**src/rtl/two_bit_shift_register_pkg.sv**
```systemverilog
// Shared definitions for the universal shift register: mode select type
// and the four mode encodings.
package two_bit_shift_register_pkg;

  typedef logic [1:0] shift_sel_t;

  localparam shift_sel_t SEL_HOLD = 2'b00;
  localparam shift_sel_t SEL_SHL  = 2'b01;
  localparam shift_sel_t SEL_SHR  = 2'b10;
  localparam shift_sel_t SEL_LOAD = 2'b11;

endpackage

```
**src/rtl/shift_reg_next_mux.sv**
```systemverilog
// Next-state selection for the universal shift register. Purely combinational.
// With rotate set, the shift modes recirculate the bit falling off the far end
// instead of taking the serial input.
module shift_reg_next_mux
  import two_bit_shift_register_pkg::*;
#(
  parameter int WIDTH = 2
) (
  input  logic [WIDTH-1:0] cur,
  input  shift_sel_t       sel,
  input  logic [WIDTH-1:0] in,
  input  logic             rightshift,
  input  logic             leftshift,
  input  logic             rotate,
  output logic [WIDTH-1:0] next
);

  logic lsb_fill;
  logic msb_fill;

  // Pick the bit entering at each end for the shift modes
  always_comb begin
    lsb_fill = rotate ? cur[WIDTH-1] : leftshift;
    msb_fill = rotate ? cur[0]       : rightshift;
  end

  // Mode decode; an unknown select falls to the default arm and holds
  always_comb begin
    next = cur;
    case (sel)
      SEL_HOLD: next = cur;
      SEL_SHL:  next = {cur[WIDTH-2:0], lsb_fill};
      SEL_SHR:  next = {msb_fill, cur[WIDTH-1:1]};
      SEL_LOAD: next = in;
      default:  next = cur;
    endcase
  end

endmodule

```
**src/rtl/two_bit_shift_register.sv**
```systemverilog
// Universal shift register: hold, shift left, shift right or parallel load
// each clock. Define SHIFT_REG_ROTATE_EN to add the rotate input, which turns
// the shift modes into rotations.
module two_bit_shift_register
  import two_bit_shift_register_pkg::*;
#(
  parameter int WIDTH = 2
) (
  input  logic             clk,
  input  logic             reset_n,
  input  shift_sel_t       sel,
  input  logic [WIDTH-1:0] in,
  input  logic             rightshift,
  input  logic             leftshift,
`ifdef SHIFT_REG_ROTATE_EN
  input  logic             rotate,
`endif
  output logic [WIDTH-1:0] out
);

  logic [WIDTH-1:0] next;
  logic             rotate_eff;

`ifdef SHIFT_REG_ROTATE_EN
  assign rotate_eff = rotate;
`else
  assign rotate_eff = 1'b0;
`endif

  shift_reg_next_mux #(.WIDTH(WIDTH)) u_next_mux (
    .cur        (out),
    .sel        (sel),
    .in         (in),
    .rightshift (rightshift),
    .leftshift  (leftshift),
    .rotate     (rotate_eff),
    .next       (next)
  );

  // Flop bank, cleared asynchronously by reset
  always_ff @(posedge clk or negedge reset_n) begin
    if (!reset_n) out <= '0;
    else          out <= next;
  end

endmodule

```
**config.mk**
```make
export PLATFORM = ihp-sg13g2
export DESIGN_NAME = two_bit_shift_register
export DESIGN_NICKNAME = d
export VERILOG_FILES = /design/src/rtl/two_bit_shift_register_pkg.sv /design/src/rtl/shift_reg_next_mux.sv /design/src/rtl/two_bit_shift_register.sv
export SDC_FILE = /design/constraint.sdc
export NUM_CORES = 1
export LEC_CHECK = 0
export ABC_AREA = 0
export BUFFER_PORTS_ARGS = -buffer_cell sg13g2_buf_2
export CAP_MARGIN = 10
export CELL_PAD_IN_SITES_DETAIL_PLACEMENT = 0
export CELL_PAD_IN_SITES_GLOBAL_PLACEMENT = 2
export CORE_AREA = 20 20 83 86
export CTS_CLUSTER_DIAMETER = 30
export CTS_CLUSTER_SIZE = 7
export DETAILED_ROUTE_END_ITERATION = 7
export DIE_AREA = 0 0 103 106
export PLACE_DENSITY_LB_ADDON = 0.1
export SKIP_LAST_GASP = 1
export SYNTH_ARGS = -nofsm -noshare
export SYNTH_HDL_FRONTEND = slang
export SYNTH_SLANG_ARGS = --single-unit
```
**constraint.sdc**
```tcl
create_clock -name clk -period 0.8 [get_ports clk]
set_input_delay 0.12 -clock clk [delete_from_list [all_inputs] [get_ports clk]]
set_output_delay 0.12 -clock clk [all_outputs]
set_load 0.1 [all_outputs]
```
==> impl_metrics.ini <==
[clock_network]
cts_tree = built
clk-insertion-delay-late_ns = 0.13
post_cts_resized = 0
cts-buffers-inserted = 3
clock_tree.buffer_depth = 2
cts_hold_buf = 0
cts_max_level = 1
cts_num_sinks = 2
postCtsSetupRepairBufs = 0
clockRootBuffer = sg13g2_buf_2
clock_transition_time_at_the_flip_flop_clock_pins_of_the_worst_setup_and_hold_paths_ns = 0.02

[setup_path]
crit_buf_inv = 1
end_kind = primary output
reg2regPathDepth = 1
cp_data_arrival_time_ns = 0.55
slowest_delay_ns = 0.22
timing.setup.critical_path_class = flip-flop to primary output
critPathLaunchType = flip-flop
cp_slowest_cell = sg13g2_buf_2
regToRegStartpoint = out[1]
critical-path-top-delay-family = buffers and inverters
crit-reg2reg-capture = out[0]
critPathRequiredTime_ns = 0.68
setup.reg_to_reg.worst_slack_ns = 0.31
crit_path_cell_trace = buf_2
worst-path-max-fanout = 3

[grt]
busiest_layer = Metal3
number_of_global_route_vias_before_repair = 122
gr-usage-metal3_pct = 2.732
grt_overflow = 0
grt_max_degree = 4
grtUsagemetal4_pct = 0
groute.usage.overall_pct = 1.011
globalRoutemetal2Util_pct = 1.011
initial_antenna_violation_count = 0
global_route_wire_length_before_repair_um = 900

[finish]
final_area_um2 = 286.7
share_of_post_route_cells_with_drive_strength_above_1_pct = 87.50
layout-area-overhead-vs-synth_pct = 64.58
finalNetCount = 26
largest_register = out
top_regs = out x2
non_filler_instance_count_after_layout = 16
largest_reg_flops = 2
fillCellCount = 298
antennaDiodeCount = 0
finalCoreUtilization_pct = 7.596

[timing]
totalNegativeSetupSlack_ns = 0
max_clock_freq_ghz = 1.499
clock-skew-final_ns = 0.001272
finalHoldViolCount = 0
max_slew.worst_pin.slew_ns = 0.2167
timing_max_transition_violations_final = 0
rsz0062_at_grt = no
portion_of_the_clock_cycle_consumed_by_the_worst_path_in_the_final_layout_pct = 83.39
fanout_violations = 0
fin_worst_hold_slack_ns = 0.1583
timing.slew.headroom_pct = 91.36
fin_crit_ns = 0.6672
setup_viol = 0

[logic_synthesis]
synthDominantCellAreaShare_pct = 56.25
synth.yosys.warnings = 1
flop_and_latch_count_out_of_synthesis = 2
synth_area_um2 = 174.2
synth.distinct_cells = 2
syn-instance-count = 4
synthFlopType = sg13g2_dfrbpq_1
synth.top_cells.by_count = 2 x sg13g2_dfrbpq_1, 2 x sg13g2_mux4_1
syn_nets = 12
synth_top_cells_by_area = sg13g2_dfrbpq_1 56%, sg13g2_mux4_1 44%
syn_area_per_cell_um2 = 43.55
synth.yosys.seq_area_share_pct = 56.25
synth_top_area_cell = sg13g2_dfrbpq_1

[placement]
finalWeightedCongestion = 0.5384
dp_cells = 13
area_post_placement_um2 = 259.5
io_buffer_count = 9

[pwr]
power.sequential.fraction_pct = 44.9
power.clock.fraction_pct = 29.6
p_sw_mw = 0.1081
p_int_mw = 0.2585
netSwitchingFraction_pct = 29.47
irDropWorstVdd_v = 0.002687
power-per-cell-area_mw_per_mm2 = 1280
pwr-share-comb_pct = 25.5
leakage_power_nw = 217.1

[floorplanning]
io_pins = 10
die-height_um = 106
floorplan.tapcells = 0
coreArea_mm2 = 0.003774
die_area_mm2 = 0.01092
initial_utilization_pct = 4.615
dieWidth_um = 103
rows = 16

[detailed_routing]
post_drt_wl_per_cell_um = 39.38
detail_route.drc_violations = 0
drt-total-wl_um = 630
avgViaCountPerCell = 5.938
drt.antenna.violating_nets = 0
dr.first_iter.drc_count = 2
num_vias = 95
first_pass_iters = 4

[worst_hold_path]
worstHoldPathType = primary input to async pin

[status]
status = complete, no violations

[flow_run]
number_of_max_capacitance_violations_reported = 0
[kinds of logic (layout without fill, tap and decap cells)]
group                  after synthesis  after routing  synth area share [%]
buffers and inverters                0             12                     0
muxes                                2              2                 43.75
DFF                                  2              2                 56.25
[stage by stage]
stage | setup slack, ns | total power, mW
2_1_floorplan | 0.1557 | 0.2280
3_3_place_gp | 0.2567 | 0.2595
3_5_place_dp | 0.2527 | 0.2595
4_1_cts | 0.1259 | 0.3722
5_1_grt | 0.1053 | 0.3892
6_report | 0.1328 | 0.3669
[layout by cell type (no fill, tap or decap)]
cell type,n
sg13g2_buf_2,12
sg13g2_dfrbpq_2,2
sg13g2_mux4_1,2
[metal layers]
metal | wire (um) | share of wire (%) | up-vias
Metal1 | - | - | 46
Metal2 | 108 | 17 | 49
Metal3 | 521 | 83 | 0
Metal4 | 0 | 0 | 0
Metal5 | 0 | 0 | -
[final cells by class]
type	count	area, um2	area share, %
multi-input cells	2	76.20	26.58
clock buffers	3	27.22	9.494
flip-flops and latches	2	101.6	35.44
repair buffers	9	81.65	28.48
[how the worst max path moves through the flow]
stage          startpoint      to  slack, ns  cells after the start
6_report           out[1]  out[1]       0.13                      1
5_1_grt            out[0]  out[0]       0.11                      1
4_1_cts            out[1]  out[1]       0.13                      1
3_5_place_dp       sel[0]  out[1]       0.25                      2
3_3_place_gp       sel[1]  out[0]       0.26                      2
2_1_floorplan      out[0]  out[0]       0.16                      1
[power groups by stage]
stage	registers, mW	clock network [mW]	logic (mW)
6_report	0.165	0.109	0.0934
5_1_grt	0.166	0.127	0.0967
3_5_place_dp	0.165	0	0.0945
4_1_cts	0.164	0.114	0.0942
2_1_floorplan	0.213	0	0.0145
3_3_place_gp	0.165	0	0.0946
Note: power is estimated with default switching activity, not from simulation.
